## config.mk

```make
export PLATFORM = asap7
export DESIGN_NAME = verinject_injection_scheduler
export DESIGN_NICKNAME = d
export VERILOG_FILES = /design/src/rtl/verinject_injection_scheduler.sv
export SDC_FILE = /design/constraint.sdc
export NUM_CORES = 1
export LEC_CHECK = 0
export ABC_AREA = 1
export BUFFER_PORTS_ARGS = -buffer_cell BUFx2_ASAP7_75t_R
export CORE_ASPECT_RATIO = 0.6
export CORE_MARGIN = 2
export CORE_UTILIZATION = 60
export CORNER = BC
export CTS_CLUSTER_DIAMETER = 25
export DETAILED_ROUTE_END_ITERATION = 8
export GPL_TIMING_DRIVEN = 0
export PLACE_DENSITY_LB_ADDON = 0.3
export SYNTH_ARGS = -nofsm -noshare
export SYNTH_HDL_FRONTEND = slang
export SYNTH_SLANG_ARGS = --single-unit
export TNS_END_PERCENT = 30
```

## constraint.sdc

```tcl
# times in ps, capacitances in fF
create_clock -name clock -period 540 [get_ports clock]
set_input_delay 108 -clock clock [delete_from_list [all_inputs] [get_ports clock]]
set_output_delay 108 -clock clock [all_outputs]
set_load 1 [all_outputs]
```

## src/rtl/verinject_injection_scheduler.sv

```systemverilog
// Injection scheduler: replays a table of (cycle, bit-index) entries onto the shared
// injector bus during a run, with idle and FIFO-reset codes between injections.
module verinject_injection_scheduler #(
  parameter int DEPTH      = 8,
  parameter int DEPTH_LOG2 = 3
) (
  input  logic        clock,
  input  logic        reset,
  input  logic        load_valid,
  output logic        load_ready,
  input  logic [31:0] load_cycle,
  input  logic [31:0] load_index,
  input  logic        flush,
  input  logic        start,
  input  logic        clear_req,
  output logic        busy,
  output logic        done,
  output logic        late,
  output logic [31:0] cycle_count,
  output logic [31:0] verinject__injector_state
);

  typedef enum logic [1:0] {IDLE, RUN, CLEAR} state_t;

  localparam logic [31:0]         IDLE_CODE  = 32'hFFFF_FFFF;
  localparam logic [31:0]         RESET_CODE = 32'hFFFF_FFFE;
  localparam logic [DEPTH_LOG2:0] FULL       = (DEPTH_LOG2 + 1)'(DEPTH);
  localparam logic [DEPTH_LOG2:0] PTR_ONE    = (DEPTH_LOG2 + 1)'(1);
  localparam logic [DEPTH_LOG2:0] PTR_ZERO   = '0;

  state_t state_reg, state_next;

  logic [DEPTH_LOG2:0] count_reg, count_next;
  logic [DEPTH_LOG2:0] wr_ptr_reg, wr_ptr_next;
  logic [DEPTH_LOG2:0] rd_ptr_reg, rd_ptr_next;
  logic [31:0]         cycle_count_reg, cycle_count_next;
  logic [31:0]         bus_reg, bus_next;
  logic                busy_reg, busy_next;
  logic                done_reg, done_next;
  logic                late_reg, late_next;

  logic [31:0] cycle_mem [DEPTH];
  logic [31:0] index_mem [DEPTH];

  logic [31:0] head_cycle;
  logic [31:0] head_index;
  logic        run_end;
  logic        fire;
  logic        load_accept;

  assign head_cycle  = cycle_mem[rd_ptr_reg[DEPTH_LOG2-1:0]];
  assign head_index  = index_mem[rd_ptr_reg[DEPTH_LOG2-1:0]];
  assign run_end     = (rd_ptr_reg == count_reg);
  assign fire        = !run_end && (head_cycle <= cycle_count_reg);
  assign load_ready  = (state_reg == IDLE) && (count_reg < FULL);
  // Higher-priority controls in the same cycle suppress the write.
  assign load_accept = load_valid && load_ready && !clear_req && !flush && !start;

  always_ff @(posedge clock) begin
    if (load_accept) begin
      cycle_mem[wr_ptr_reg[DEPTH_LOG2-1:0]] <= load_cycle;
      index_mem[wr_ptr_reg[DEPTH_LOG2-1:0]] <= load_index;
    end
  end

  always_ff @(posedge clock) begin
    if (reset) begin
      state_reg <= IDLE;
    end else begin
      state_reg <= state_next;
    end
  end

  always_comb begin
    state_next = state_reg;
    unique case (state_reg)
      IDLE: begin
        if (clear_req) begin
          state_next = CLEAR;
        end else if (!flush && start && (count_reg != PTR_ZERO)) begin
          state_next = RUN;
        end
      end
      RUN: begin
        if (clear_req) begin
          state_next = CLEAR;
        end else if (run_end) begin
          state_next = IDLE;
        end
      end
      CLEAR: begin
        if (!clear_req) begin
          state_next = IDLE;
        end
      end
      default: state_next = IDLE;
    endcase
  end

  always_comb begin
    count_next       = count_reg;
    wr_ptr_next      = wr_ptr_reg;
    rd_ptr_next      = rd_ptr_reg;
    cycle_count_next = cycle_count_reg;
    bus_next         = IDLE_CODE;
    busy_next        = busy_reg;
    done_next        = 1'b0;
    late_next        = late_reg;
    if (clear_req) begin
      bus_next    = RESET_CODE;
      busy_next   = 1'b0;
      rd_ptr_next = PTR_ZERO;
    end else begin
      unique case (state_reg)
        IDLE: begin
          if (flush) begin
            count_next  = PTR_ZERO;
            wr_ptr_next = PTR_ZERO;
            rd_ptr_next = PTR_ZERO;
            late_next   = 1'b0;
          end else if (start) begin
            late_next = 1'b0;
            if (count_reg != PTR_ZERO) begin
              busy_next        = 1'b1;
              cycle_count_next = '0;
              rd_ptr_next      = PTR_ZERO;
            end else begin
              done_next = 1'b1;
            end
          end else if (load_accept) begin
            wr_ptr_next = wr_ptr_reg + PTR_ONE;
            count_next  = count_reg + PTR_ONE;
          end
        end
        RUN: begin
          if (cycle_count_reg != 32'hFFFF_FFFF) begin
            cycle_count_next = cycle_count_reg + 32'd1;
          end
          if (run_end) begin
            busy_next = 1'b0;
            done_next = 1'b1;
          end else if (fire) begin
            rd_ptr_next = rd_ptr_reg + PTR_ONE;
            // Entries carrying a reserved code are consumed silently.
            if (head_index < RESET_CODE) begin
              bus_next = head_index;
            end
            if (head_cycle < cycle_count_reg) begin
              late_next = 1'b1;
            end
          end
        end
        default: ;
      endcase
    end
  end

  always_ff @(posedge clock) begin
    if (reset) begin
      count_reg       <= PTR_ZERO;
      wr_ptr_reg      <= PTR_ZERO;
      rd_ptr_reg      <= PTR_ZERO;
      cycle_count_reg <= '0;
      bus_reg         <= IDLE_CODE;
      busy_reg        <= 1'b0;
      done_reg        <= 1'b0;
      late_reg        <= 1'b0;
    end else begin
      count_reg       <= count_next;
      wr_ptr_reg      <= wr_ptr_next;
      rd_ptr_reg      <= rd_ptr_next;
      cycle_count_reg <= cycle_count_next;
      bus_reg         <= bus_next;
      busy_reg        <= busy_next;
      done_reg        <= done_next;
      late_reg        <= late_next;
    end
  end

  assign busy                     = busy_reg;
  assign done                     = done_reg;
  assign late                     = late_reg;
  assign cycle_count              = cycle_count_reg;
  assign verinject__injector_state = bus_reg;

endmodule

```

# After elaboration in Yosys (flattened, before gate mapping)
# Memory sizes are Yosys's and may differ from the RTL's. A register that Yosys moved wholly into a read port is not among the register bits.
# Cells that the tools add are included.
# word_totals
regBits	81
mem_bits_rw	512
output_inout_bits	68
n_memories	2
# mem_list
memory	words	width	rd	rd_ports_with_merged_regs	write_ports	line_no	source
cycle_mem	8	32	1	1	1	42	logic [31:0] cycle_mem [DEPTH];
index_mem	8	32	1	1	1	43	logic [31:0] index_mem [DEPTH];
# classes
addsub	4
order_cmp	4
n_eq_ne	18
mux	50
bitwise	4
reduce_logical	24
# ops
operator	n
$mux 32	4
$pmux 32 s2	1
$mux 4	11
$add 32x1->32 const B	1
$le 32x32->1	1
$lt 32x32->1	1
$lt 32x32->1 const B	1
$ne 32x32->1 const B	1
$mux 1	20
$ne 2x2->1 const B	9
$add 4x1->4 const B	3
$mux 3	4
$reduce_and 6->1	2
$mux 2	5
$reduce_and 5->1	2
$logic_and 1x1->1	8
$pmux 4 s2	1
$ne 3x2->1 const B	2
$ne 3x3->1 const B	2
$pmux 1 s2	3
$pmux 2 s3	1
$reduce_or 6->1	1
$eq 4x4->1	1
$logic_not 1->1	4
other kinds (11)	15

# Depth between registers and ports, before layout
# Gate-level depths: netlist of the first run.
# depth
word_depth	9
mapped_depth	19

# Worst setup path before layout of the first run
# Ideal clock, no wire load.
# synth_timing
path_kind	reg-to-reg
from	register cycle_count_reg[1], in the netlist cycle_count[1]
to	register cycle_count_reg[18], in the netlist cycle_count[18]
t_arrival_ps	290.8
required_ps	525.2
setup_slack_ps	234.4
path_stages_with_launch	15
n_path_buf	1
path_cell_list	DFFHQNx1 > NOR2x1 > AND3x1 > AND2x2 > NAND2x2 > NOR2x2 > NAND2x1 > INVx2 > AND4x2 > NAND3x1 > NOR2x2 > NOR2x2 > BUFx3 > AO21x1 > AOI21x1
# synth_between
elab_chain_len	3
# synth_rtl
element	line_no	source
start: declaration	36	logic [31:0] cycle_count_reg, cycle_count_next;
start signal: assignment	172	cycle_count_reg <= cycle_count_next;
$add 32x1->32 / $ne 32x32->1 (equally long branches)	137, 136	
$mux 32 / $ne 2x2->1 (equally long branches)	-	
$pmux 32 s2 / $reduce_and 6->1 (equally long branches)	-	
# Several ways; a longest one is shown, not always the timed one. The select of a mux whose other input is x is not followed.
# A chain may end at the register's enable or synchronous reset.

==> flow_metrics.py, run 1 <==
metrics = {
    "outcome": {
        "run_status": "finished, final reports clean",
    },
    "timing": {
        "timing.setup.tns_ps": 0,
        "total_count_of_max_transition_violations_in_the_final_report": 0,
        "period_minus_slack_ps": 394.5,
        "max_freq_ghz": 2.535,
        "timing.final.hold_violations": 0,
        "worst_clock_skew_ps": 11.49,
        "finalSetupViolations": 0,
        "rsz0062_at_grt": "no",
        "tightestPinTransition_ps": 80.77,
        "min_period_over_period_pct": 73.05,
        "worst_slew_margin_rel_pct": 74.76,
    },
    "setup_path": {
        "crit_chain": "BUFx3 -> BUFx6f -> BUFx6f -> BUFx12f -> BUFx4f -> AO21x1 -> AO21x1 -> AO32x1 -> NOR2x1 -> NAND2x1 -> OR3x1 -> OAI21x1 -> NOR2x2 -> BUFx6f -> NAND2x1",
        "crit_path_end_kind": "flop",
        "crit_path_max_incr_delay_ps": 37,
        "critPathLaunchType": "flop",
        "crit_fanout": 10,
        "critical-path-top-cell-by-count": "BUFx6f",
        "crit_required_ps": 605,
        "setup.worst_path.class": "reg -> reg",
        "critical_path.slowest_cell": "DFFHQNx1",
        "crit_arrival_ps": 460,
    },
    "placement": {
        "numPortBuffers": 136,
        "dpl.cell_count": 3937,
        "post_dp_hpwl_um": 9946,
        "finalWeightedCongestion": 0.6534,
    },
    "route": {
        "routed_wirelength_um": 13480,
        "wire_per_inst_um": 3.380,
        "drtAntennaViolNets": 0,
        "route.detailed.vias_per_inst": 8.621,
        "drt_iter0_drc": 775,
        "drt_pass1_iterations": 4,
        "vias": 34380,
        "detail_route.drc_violations": 0,
    },
    "final_layout": {
        "insertedDiodeCount": 0,
        "area.growth.synth_to_final_pct": 6.392,
        "area_occupied_by_multi_input_gates_um2": 235.2,
        "number_of_non_filler_instances_in_the_completed_layout": 3988,
        "fillerInstances": 3977,
        "final_net_count": 3844,
        "post_route_cells_drive_above_1_share_pct": 25.27,
        "area.sequential_um2": 173.5,
    },
    "power_and_ir_drop": {
        "static-leakage-power_uw": 0.3267,
        "worst_ir_drop_vdd_mv": 3.906,
        "p_per_area_nw_per_um2": 7921,
    },
    "cts": {
        "cts_post_setup_buffers_inserted": 0,
        "cts_htree_levels": 1,
        "post_cts_resized": 0,
        "cts_hold_buf": 0,
        "tritoncts_buffer_count": 28,
        "clk-insertion-delay-late_ps": 84,
        "max-clock-path-buffers": 3,
        "clock-sinks": 595,
        "cts_root_buf": "BUFx8",
        "tritoncts_clock_tree": "built",
        "clk_pin_slew_worst_paths_ps": 22,
    },
    "synthesis": {
        "syn_nets": 3678,
        "post_synth_instance_area_um2": 444.3,
        "synth_area_per_cell_um2": 0.1231,
        "synth-async-reset-ratio_pct": 0,
        "synthDistinctLibCells": 34,
        "synth_seq_cells": 595,
        "synth-warning-count": 1,
        "post_synth_inst_count": 3608,
        "synth_top_flop_cell": "DFFHQNx1",
        "sequential_to_total_area_share_from_yosys_stat_pct": 39.05,
    },
    "hold_path": {
        "min_from": "late",
        "hold_class": "reg -> reg",
    },
    "floorplanning": {
        "fp.dieH_um": 25.08,
        "die_width_um": 39.13,
        "floorplan.initialDensity_pct": 60.98,
        "placement_rows": 77,
        "io_pins": 138,
        "fp.dieArea_um2": 981.4,
        "core_area_um2": 728.6,
    },
    "global_route": {
        "grt_remaining_overflow": 0,
        "grt_pass1_wl_um": 18590,
        "grt_start_max_net_pins": 29,
        "total_track_usage_pct": 15.89,
        "via_count_of_the_first_global_routing_pass": 28330,
    },
    "run": {
        "maxCapViolations": 0,
    },
}
worst max-delay path, delay by kind of cell (launching register included):
family	cells	cell delay, ps
flip-flops	1	37
AO/OA/AOI/OAI	4	83
buffers and inverters	6	130
AND/OR/NAND/NOR	5	82
cell type report:
| class | count | share of cell area (%) |
|---|---|---|
| Multi-Input combinational cell | 2430 | 49.77 |
| Sequential cell | 595 | 36.70 |
| Buffer | 243 | 4.346 |
| Inverter | 340 | 3.177 |
| Clock buffer | 42 | 2.480 |
| Timing Repair Buffer | 136 | 2.097 |
| Tap cell | 193 | 1.191 |
| Clock inverter | 9 | 0.2406 |
where the power goes:
group	internal [uW]	switching [uW]	total (uW)
Clock	629	614	1240
Sequential	1750	40.6	1790
Combinational	309	399	708
per-layer routing:
layer | vias to the layer above | wire length, um | share of wire [%] | global-route usage (%)
M7 | - | 0 | 0 | 0
M6 | 0 | 40 | 0.30 | 0.09799
M5 | 42 | 392 | 2.9 | 2.445
M4 | 376 | 3080 | 23 | 10.07
M3 | 3714 | 5244 | 39 | 26.40
M2 | 18250 | 4721 | 35 | 39.73
M1 | 12000 | - | - | -
cells in the mapped netlist, types with 12 or more instances:
library cell  count  area (um2)
NAND2x1         647       56.60
BUFx2           159       11.59
AOI211x1         15       2.624
NAND3x1          32       5.132
AO21x1          451       39.45
AO32x1           12       1.400
BUFx3            54       4.724
OA21x2          416       42.46
OAI21x1         173       20.18
DFFHQNx1        595       173.5
AND2x2           78       6.823
INVx1           332       14.52
AND3x1           30       2.624
BUFx6f           16       2.333
AOI21x1         193       22.51
NOR2x1          335       29.31
through the flow:
stage	total power [uW]	setup WS, ps	cell area, um2	utilization, %	hold slack [ps]
2_1_floorplan	2439	234.4	444.3	-	35.13
3_3_place_gp	2546	160.2	459.9	63.11	36.19
3_5_place_dp	2551	160.3	459.9	63.11	36.66
4_1_cts	3722	156.7	472.7	64.88	36.83
5_1_grt	3795	137.0	472.7	64.88	37.51
6_report	3745	145.5	472.7	64.88	36.90
kinds of logic after synthesis:
logic type / after synthesis / synth area share [%]
flops: 595 / 39.05
xor+xnor: 10 / 0.3610
buf+inv: 583 / 8.004
compound gates: 1265 / 29.08
simple gates: 1155 / 23.51
cell usage in the layout, fill, tap and decap left out, types with 3 or more instances in the layout:
| cell | Yosys | routed |
|---|---|---|
| BUFx6f | 16 | 16 |
| AND3x1 | 30 | 30 |
| NAND3x1 | 32 | 32 |
| AND2x2 | 78 | 78 |
| NAND2x1 | 647 | 647 |
| AO21x1 | 451 | 451 |
| BUFx24 | 0 | 3 |
| NOR3x1 | 3 | 3 |
| BUFx4f | 10 | 14 |
| DFFHQNx1 | 595 | 595 |
| OA211x2 | 5 | 5 |
| NAND2x2 | 5 | 5 |
| OA21x2 | 416 | 416 |
| BUFx16f | 0 | 26 |
| XNOR2x2 | 3 | 3 |
| BUFx3 | 54 | 54 |
| NOR2x1 | 335 | 335 |
| XOR2x2 | 7 | 7 |
| OAI21x1 | 173 | 173 |
| NOR2x2 | 4 | 4 |
| AOI21x1 | 193 | 193 |
| BUFx8 | 0 | 3 |
| OR3x1 | 5 | 5 |
| AND5x1 | 3 | 3 |
| INVx2 | 7 | 7 |
| OR4x1 | 8 | 8 |
| INVx1 | 332 | 332 |
| AO32x1 | 12 | 12 |
| AOI211x1 | 15 | 15 |
| INVx3 | 0 | 4 |
| BUFx12 | 0 | 4 |
| BUFx2 | 159 | 297 |
final timing paths:
| check | endpoint | slack [ps] | depth (start not counted) |
|---|---|---|---|
| min | late | 37 | 1 |
| max | verinject__injector_state[18] | 146 | 15 |
| max reg2reg | verinject__injector_state[18] | 146 | 15 |
| min reg2reg | late | 37 | 1 |
(Power assumes the default switching activity.)
==> run 2, diff against run 1 <==
- clock period: 540 -> 380 ps (I/O delays scaled with it)
==> run 2 against run 1 <==
Net effect:
- maximum frequency up 4.3%
- clock power rose by 43%
- die area stayed put
- worst setup slack got worse by 140 ps
- global-route usage unchanged
- sequential share of layout area decreased by 0.21 points
- critical path depth decreased by 3
- cell area is 0.58% higher
- final cell count up 0.38%
- sequential cell count unchanged
- first-iteration DRC count decreased by 2.3%
- count of clock-buffer cells in the layout did not move
- critical path type unchanged
- largest cell class unchanged
==> flow_metrics.py, run 2 (synthesis results as in run 1) <==
metrics = {
    "timing": {
        "max_freq_ghz": 2.644,
        "worst_slew_margin_rel_pct": 70.66,
        "worst_hold_slack_ps": 10.39,
        "worst_slack_setup_final_ps": 1.781,
        "finalSetupViolations": 0,
        "tightestPinTransition_ps": 93.90,
        "rsz0062_at_grt": "no",
        "timing.final.hold_violations": 0,
        "total_count_of_max_transition_violations_in_the_final_report": 0,
        "min_period_over_period_pct": 99.53,
        "worst_clock_skew_ps": 11.51,
        "timing.setup.tns_ps": 0,
        "period_minus_slack_ps": 378.2,
    },
    "final_layout": {
        "final_cell_mix": "644 x NAND2x1, 594 x DFFHQNx1, 451 x AO21x1",
        "post_route_cells_drive_above_1_share_pct": 25.75,
        "area.growth.synth_to_final_pct": 7.006,
        "final_net_count": 3859,
        "design_area_um2": 475.4,
        "most_common_cell_after_layout_fill_and_taps_aside": "NAND2x1",
        "insertedDiodeCount": 0,
    },
    "route": {
        "drt_pass1_iterations": 4,
        "vias": 34450,
        "wire_per_inst_um": 3.378,
        "drtAntennaViolNets": 0,
        "drt_iter0_drc": 757,
        "route.detailed.vias_per_inst": 8.607,
        "routed_wirelength_um": 13520,
        "detail_route.drc_violations": 0,
    },
    "cts": {
        "cts_htree_levels": 1,
        "tritoncts_clock_tree": "built",
        "tritoncts_buffer_count": 28,
        "clk-insertion-delay-late_ps": 85,
        "clock-sinks": 595,
        "clk_pin_slew_worst_paths_ps": 22,
        "max-clock-path-buffers": 3,
        "cts_root_buf": "BUFx8",
    },
    "floorplanning": {
        "die_width_um": 39.13,
        "fp.dieArea_um2": 981.4,
        "floorplan.initialDensity_pct": 60.98,
        "core_area_um2": 728.6,
        "fp.dieH_um": 25.08,
        "placement_rows": 77,
        "io_pins": 138,
    },
    "setup_path": {
        "critical_path.slowest_cell": "DFFHQNx2",
        "cp_top_family": "buffers and inverters",
        "setup.worst_path.class": "reg -> reg",
        "crit_path_end_kind": "flop",
        "crit_arrival_ps": 445,
        "critical-path-top-cell-by-count": "BUFx3",
        "crit_required_ps": 447,
        "crit_path_max_incr_delay_ps": 53,
        "worst-path-buf-inv": 4,
        "crit_chain": "BUFx3 -> BUFx3 -> BUFx2 -> AO21x1 -> AO32x2 -> NOR2x1 -> AND3x2 -> NAND3x1 -> OAI21x1 -> NOR2x2 -> BUFx12f -> NAND2x2",
        "crit_fanout": 19,
        "critPathLaunchType": "flop",
    },
    "placement": {
        "finalWeightedCongestion": 0.6534,
        "post_dp_hpwl_um": 9946,
        "dp_slack_ps": 0.2599,
        "numPortBuffers": 136,
        "placed_area_um2": 459.9,
    },
    "run": {
        "maxCapViolations": 0,
    },
    "power_and_ir_drop": {
        "p_per_area_nw_per_um2": 11210,
        "worst_ir_drop_vdd_mv": 5.590,
        "static-leakage-power_uw": 0.3316,
        "total_power_uw": 5331,
    },
    "global_route": {
        "grt_remaining_overflow": 0,
        "grt_start_max_net_pins": 29,
        "global_route.usage.m4_pct": 10.07,
        "global_route.peak_usage_layer": "M2",
        "via_count_of_the_first_global_routing_pass": 28330,
        "total_track_usage_pct": 15.89,
        "grtUsagem2_pct": 39.73,
        "globalRoutem3Util_pct": 26.40,
        "grt_pass1_wl_um": 18590,
    },
    "outcome": {
        "run_status": "finished, final reports clean",
    },
    "hold_path": {
        "hold_class": "in -> reg",
    },
}
[run 2: changes by cell type in the layout (fill, tap and decap cells not counted), moves of 3 or more]
cell     change
BUFx6f       +6
BUFx4f       +3
BUFx2       -10
BUFx12f      +3
NAND2x2      +3
BUFx3       +12
NAND2x1      -3
[run 2: worst reg2reg max path, stage by stage, from the launching register on]
cell,delay (ps)
DFFHQNx2,53
BUFx3,29
BUFx3,32
BUFx2,62
AO21x1,25
AO32x2,32
NOR2x1,11
AND3x2,25
NAND3x1,15
OAI21x1,18
NOR2x2,18
BUFx12f,23
NAND2x2,22
[run 2: worst paths after layout]
path / startpoint / endpoint / slack [ps] / depth (start not counted)
worst min register to register: late / late / 37 / 1
worst max-delay path: flop / verinject__injector_state[13] / 2 / 12
worst max register to register: flop / verinject__injector_state[13] / 2 / 12
worst min-delay path: load_cycle[18] / cycle_mem[2][18] / 10 / 2
[run 2: cell type report]
class                           instances  area [um2]
Buffer                                242       21.39
Clock buffer                           42       11.72
Clock inverter                          9       1.137
Fill cell                            3958       253.2
Inverter                              340       15.02
Multi-Input combinational cell       2430       235.5
Sequential cell                       595       173.5
Tap cell                              193       5.628
Timing Repair Buffer                  152       11.50
[run 2: metal layers]
layer / wire length (um) / vias to the layer above / share of wire (%)
M2: 4730 / 18310 / 35
M5: 386 / 34 / 2.9
M3: 5271 / 3751 / 39
M1: - / 12030 / -
M7: 4 / - / 0.030
M4: 3083 / 323 / 23
M6: 47 / 4 / 0.35
[run 2: where the power goes]
part           internal [uW]  switching [uW]  leakage, uW  total, uW
Clock                    895             872       0.0124       1770
Sequential              2490            57.7       0.0818       2550
Combinational            447             569        0.237       1020
[run 2: timing repair]
item | in CTS | in global routing
cloned | 0 | 1
gates resized for setup | 1 | 34
hold buffers | 0 | 0
setup buffers | 0 | 15
pin swaps | 0 | 5
endpoints found under the setup margin | 11 | 28
[run 2: per-stage QoR]
stage | utilization (%) | std cells
after floorplan | - | 3608
after global placement | 63.11 | 3937
after detailed placement | 63.11 | 3937
after CTS | 64.88 | 3988
after global routing | 65.25 | 4003
final | 65.25 | 4003
==> run 3, diff against run 2 <==
- ABC_CLOCK_PERIOD_IN_PS: default -> 380
- CORE_UTILIZATION: 60 -> 44
- GPL_TIMING_DRIVEN: 0 -> default
==> run 3 against run 2 <==
Net effect:
- global-route usage decreased by 7.2 points
- die area increased by 31%
- critical endpoint is now rd_ptr_reg[0]
- sequential power about the same
- largest power group unchanged
- total power decreased by 1.5%
==> flow_metrics.py, run 3 (synthesis results as in run 1) <==
metrics = {
    "power_and_ir_drop": {
        "p_per_area_nw_per_um2": 11220,
        "power_switching_share_pct": 27.12,
        "clock_power_share_pct": 33.2,
        "power.sequential.fraction_pct": 48.6,
        "static-leakage-power_uw": 0.3238,
        "switching_component_of_the_power_uw": 1424,
        "total_power_uw": 5252,
        "combPwrFrac_pct": 18.2,
        "internal-power_uw": 3827,
        "worst_ir_drop_vdd_mv": 4.529,
    },
    "final_layout": {
        "area.growth.synth_to_final_pct": 5.352,
        "insertedDiodeCount": 0,
        "share_of_the_core_filled_with_cells_in_the_final_layout_pct": 47.06,
        "final_net_count": 3720,
        "post_route_cells_drive_above_1_share_pct": 23.03,
        "final_cell_mix": "639 x NAND2x1, 592 x DFFHQNx1, 451 x AO21x1",
        "most_common_cell_after_layout_fill_and_taps_aside": "NAND2x1",
    },
    "floorplanning": {
        "placement_rows": 90,
        "die_width_um": 45.02,
        "fp.dieH_um": 28.61,
        "io_pins": 138,
        "fp.dieArea_um2": 1288,
        "floorplan.initialDensity_pct": 44.67,
        "core_area_um2": 994.6,
    },
    "timing": {
        "max_freq_ghz": 2.712,
        "rsz0062_at_grt": "no",
        "worst_clock_skew_ps": 12.16,
        "worst_hold_slack_ps": 9.215,
        "worst_slack_setup_final_ps": 11.21,
        "period_minus_slack_ps": 368.8,
        "timing.final.hold_violations": 0,
        "total_count_of_max_transition_violations_in_the_final_report": 0,
        "timing.setup.tns_ps": 0,
        "tightestPinTransition_ps": 161.9,
        "finalSetupViolations": 0,
        "min_period_over_period_pct": 97.05,
        "worst_slew_margin_rel_pct": 49.40,
    },
    "global_route": {
        "total_track_usage_pct": 8.710,
        "grt_start_max_net_pins": 98,
        "globalRoutem3Util_pct": 15.17,
        "global_route.usage.m4_pct": 1.607,
        "grt_remaining_overflow": 0,
        "global_route.peak_usage_layer": "M2",
        "grt_pass1_wl_um": 14570,
        "grtUsagem2_pct": 24.27,
        "via_count_of_the_first_global_routing_pass": 25350,
    },
    "cts": {
        "clk_pin_slew_worst_paths_ps": 23,
        "cts_htree_levels": 1,
        "tritoncts_clock_tree": "built",
        "post_cts_resized": 0,
        "clk-insertion-delay-late_ps": 82,
        "cts_hold_buf": 0,
        "max-clock-path-buffers": 3,
        "tritoncts_buffer_count": 29,
        "cts_root_buf": "BUFx8",
        "clock-sinks": 595,
    },
    "setup_path": {
        "crit_path_max_incr_delay_ps": 60,
        "critical_path.slowest_cell": "DFFHQNx3",
        "crit_chain": "BUFx6f -> BUFx6f -> AND2x2 -> NOR2x1 -> INVx1 -> NAND2x1 -> AOI21x1 -> NOR2x1 -> NOR2x1 -> NAND2x1 -> NOR2x1 -> AND2x2 -> NAND2x1 -> BUFx3 -> AOI21x1 -> OAI21x1 -> AND2x2 -> NOR2x1",
        "setup.worst_path.class": "reg -> reg",
        "crit_fanout": 28,
        "critical-path-top-cell-by-count": "NOR2x1",
        "critPathLaunchType": "flop",
        "crit_required_ps": 454,
        "crit_path_end_kind": "flop",
        "crit_arrival_ps": 443,
        "reg2regPathDepth": 18,
    },
    "route": {
        "detailroute.wirelength.m3_um": 4100,
        "routed_wirelength_um": 9626,
        "drt_pass1_iterations": 4,
        "drtAntennaViolNets": 0,
        "route.detailed.vias_per_inst": 7.615,
        "m4WireLength_um": 715,
        "vias": 29660,
        "wire_per_inst_um": 2.471,
        "detail_route.drc_violations": 0,
        "drt_iter0_drc": 536,
        "wl_m2_um": 4520,
    },
    "run": {
        "maxCapViolations": 0,
    },
    "placement": {
        "post_dp_hpwl_um": 6628,
        "numPortBuffers": 137,
        "dp_slack_ps": 21.59,
        "finalWeightedCongestion": 0.5609,
    },
    "hold_path": {
        "timing.hold.worst_path_depth": 2,
        "hold_class": "in -> reg",
    },
    "outcome": {
        "run_status": "finished, final reports clean",
    },
}
[run 3: cell types whose count changed in the layout (fill, tap and decap cells not counted), moves of 3 or more]
cell	change
BUFx12	+3
BUFx12f	-5
BUFx2	-148
BUFx3	-4
BUFx4	-3
BUFx4f	-15
BUFx6f	+30
DFFHQNx3	+3
NAND2x1	-5
NAND2x2	+5
[run 3: worst max-delay path, delay by kind of cell, from the launching register on]
kind	cells	cell delay (ps)
buffers and inverters	4	65
AO/OA/AOI/OAI	3	47
AND/OR/NAND/NOR	11	171
flip-flops	1	60
[run 3: stage by stage]
step,instance area [um2],std cells
4_1_cts,467.6,3892
5_1_grt,468.1,3895
3_3_place_gp,454.7,3842
3_5_place_dp,454.7,3842
2_1_floorplan,444.3,3608
6_report,468.1,3895
[run 3: path summary, 6_finish.rpt]
path | start | endpoint | slack, ps
setup / recovery | flop | rd_ptr_reg[0] | 11
setup reg to reg | flop | rd_ptr_reg[0] | 11
hold reg to reg | late | late | 38
hold / removal | load_cycle[13] | cycle_mem[6][13] | 9
[run 3: metal layers]
layer  vias to the layer above  part of all wire (%)
M5                           2                   3.0
M2                       16520                    47
M6                           0                     0
M4                         177                   7.4
M3                        1208                    43
M1                       11750                     -
M7                           -                     0
[run 3: layout make-up]
type | instances | area (um2)
Clock buffer | 42 | 11.75
Clock inverter | 8 | 1.152
Fill cell | 5058 | 526.6
Inverter | 340 | 15.10
Multi-Input combinational cell | 2430 | 235.7
Sequential cell | 595 | 173.6
Tap cell | 226 | 6.590
Timing Repair Buffer | 254 | 24.19
[run 3: what timing repair did]
item / in CTS / in global routing
setup endpoints to repair: 0 / 39
endpoints found under the hold margin: 0 / 0
setup buffers: 0 / 2
[run 3: power by group through the flow]
| stage | Sequential (uW) | Combinational (uW) | Clock, uW |
|---|---|---|---|
| after floorplan | 2630 | 833 | 0 |
| after global placement | 2640 | 953 | 0 |
| after detailed placement | 2640 | 956 | 0 |
| after CTS | 2550 | 959 | 1760 |
| after global routing | 2550 | 1010 | 1820 |
| final | 2550 | 957 | 1740 |
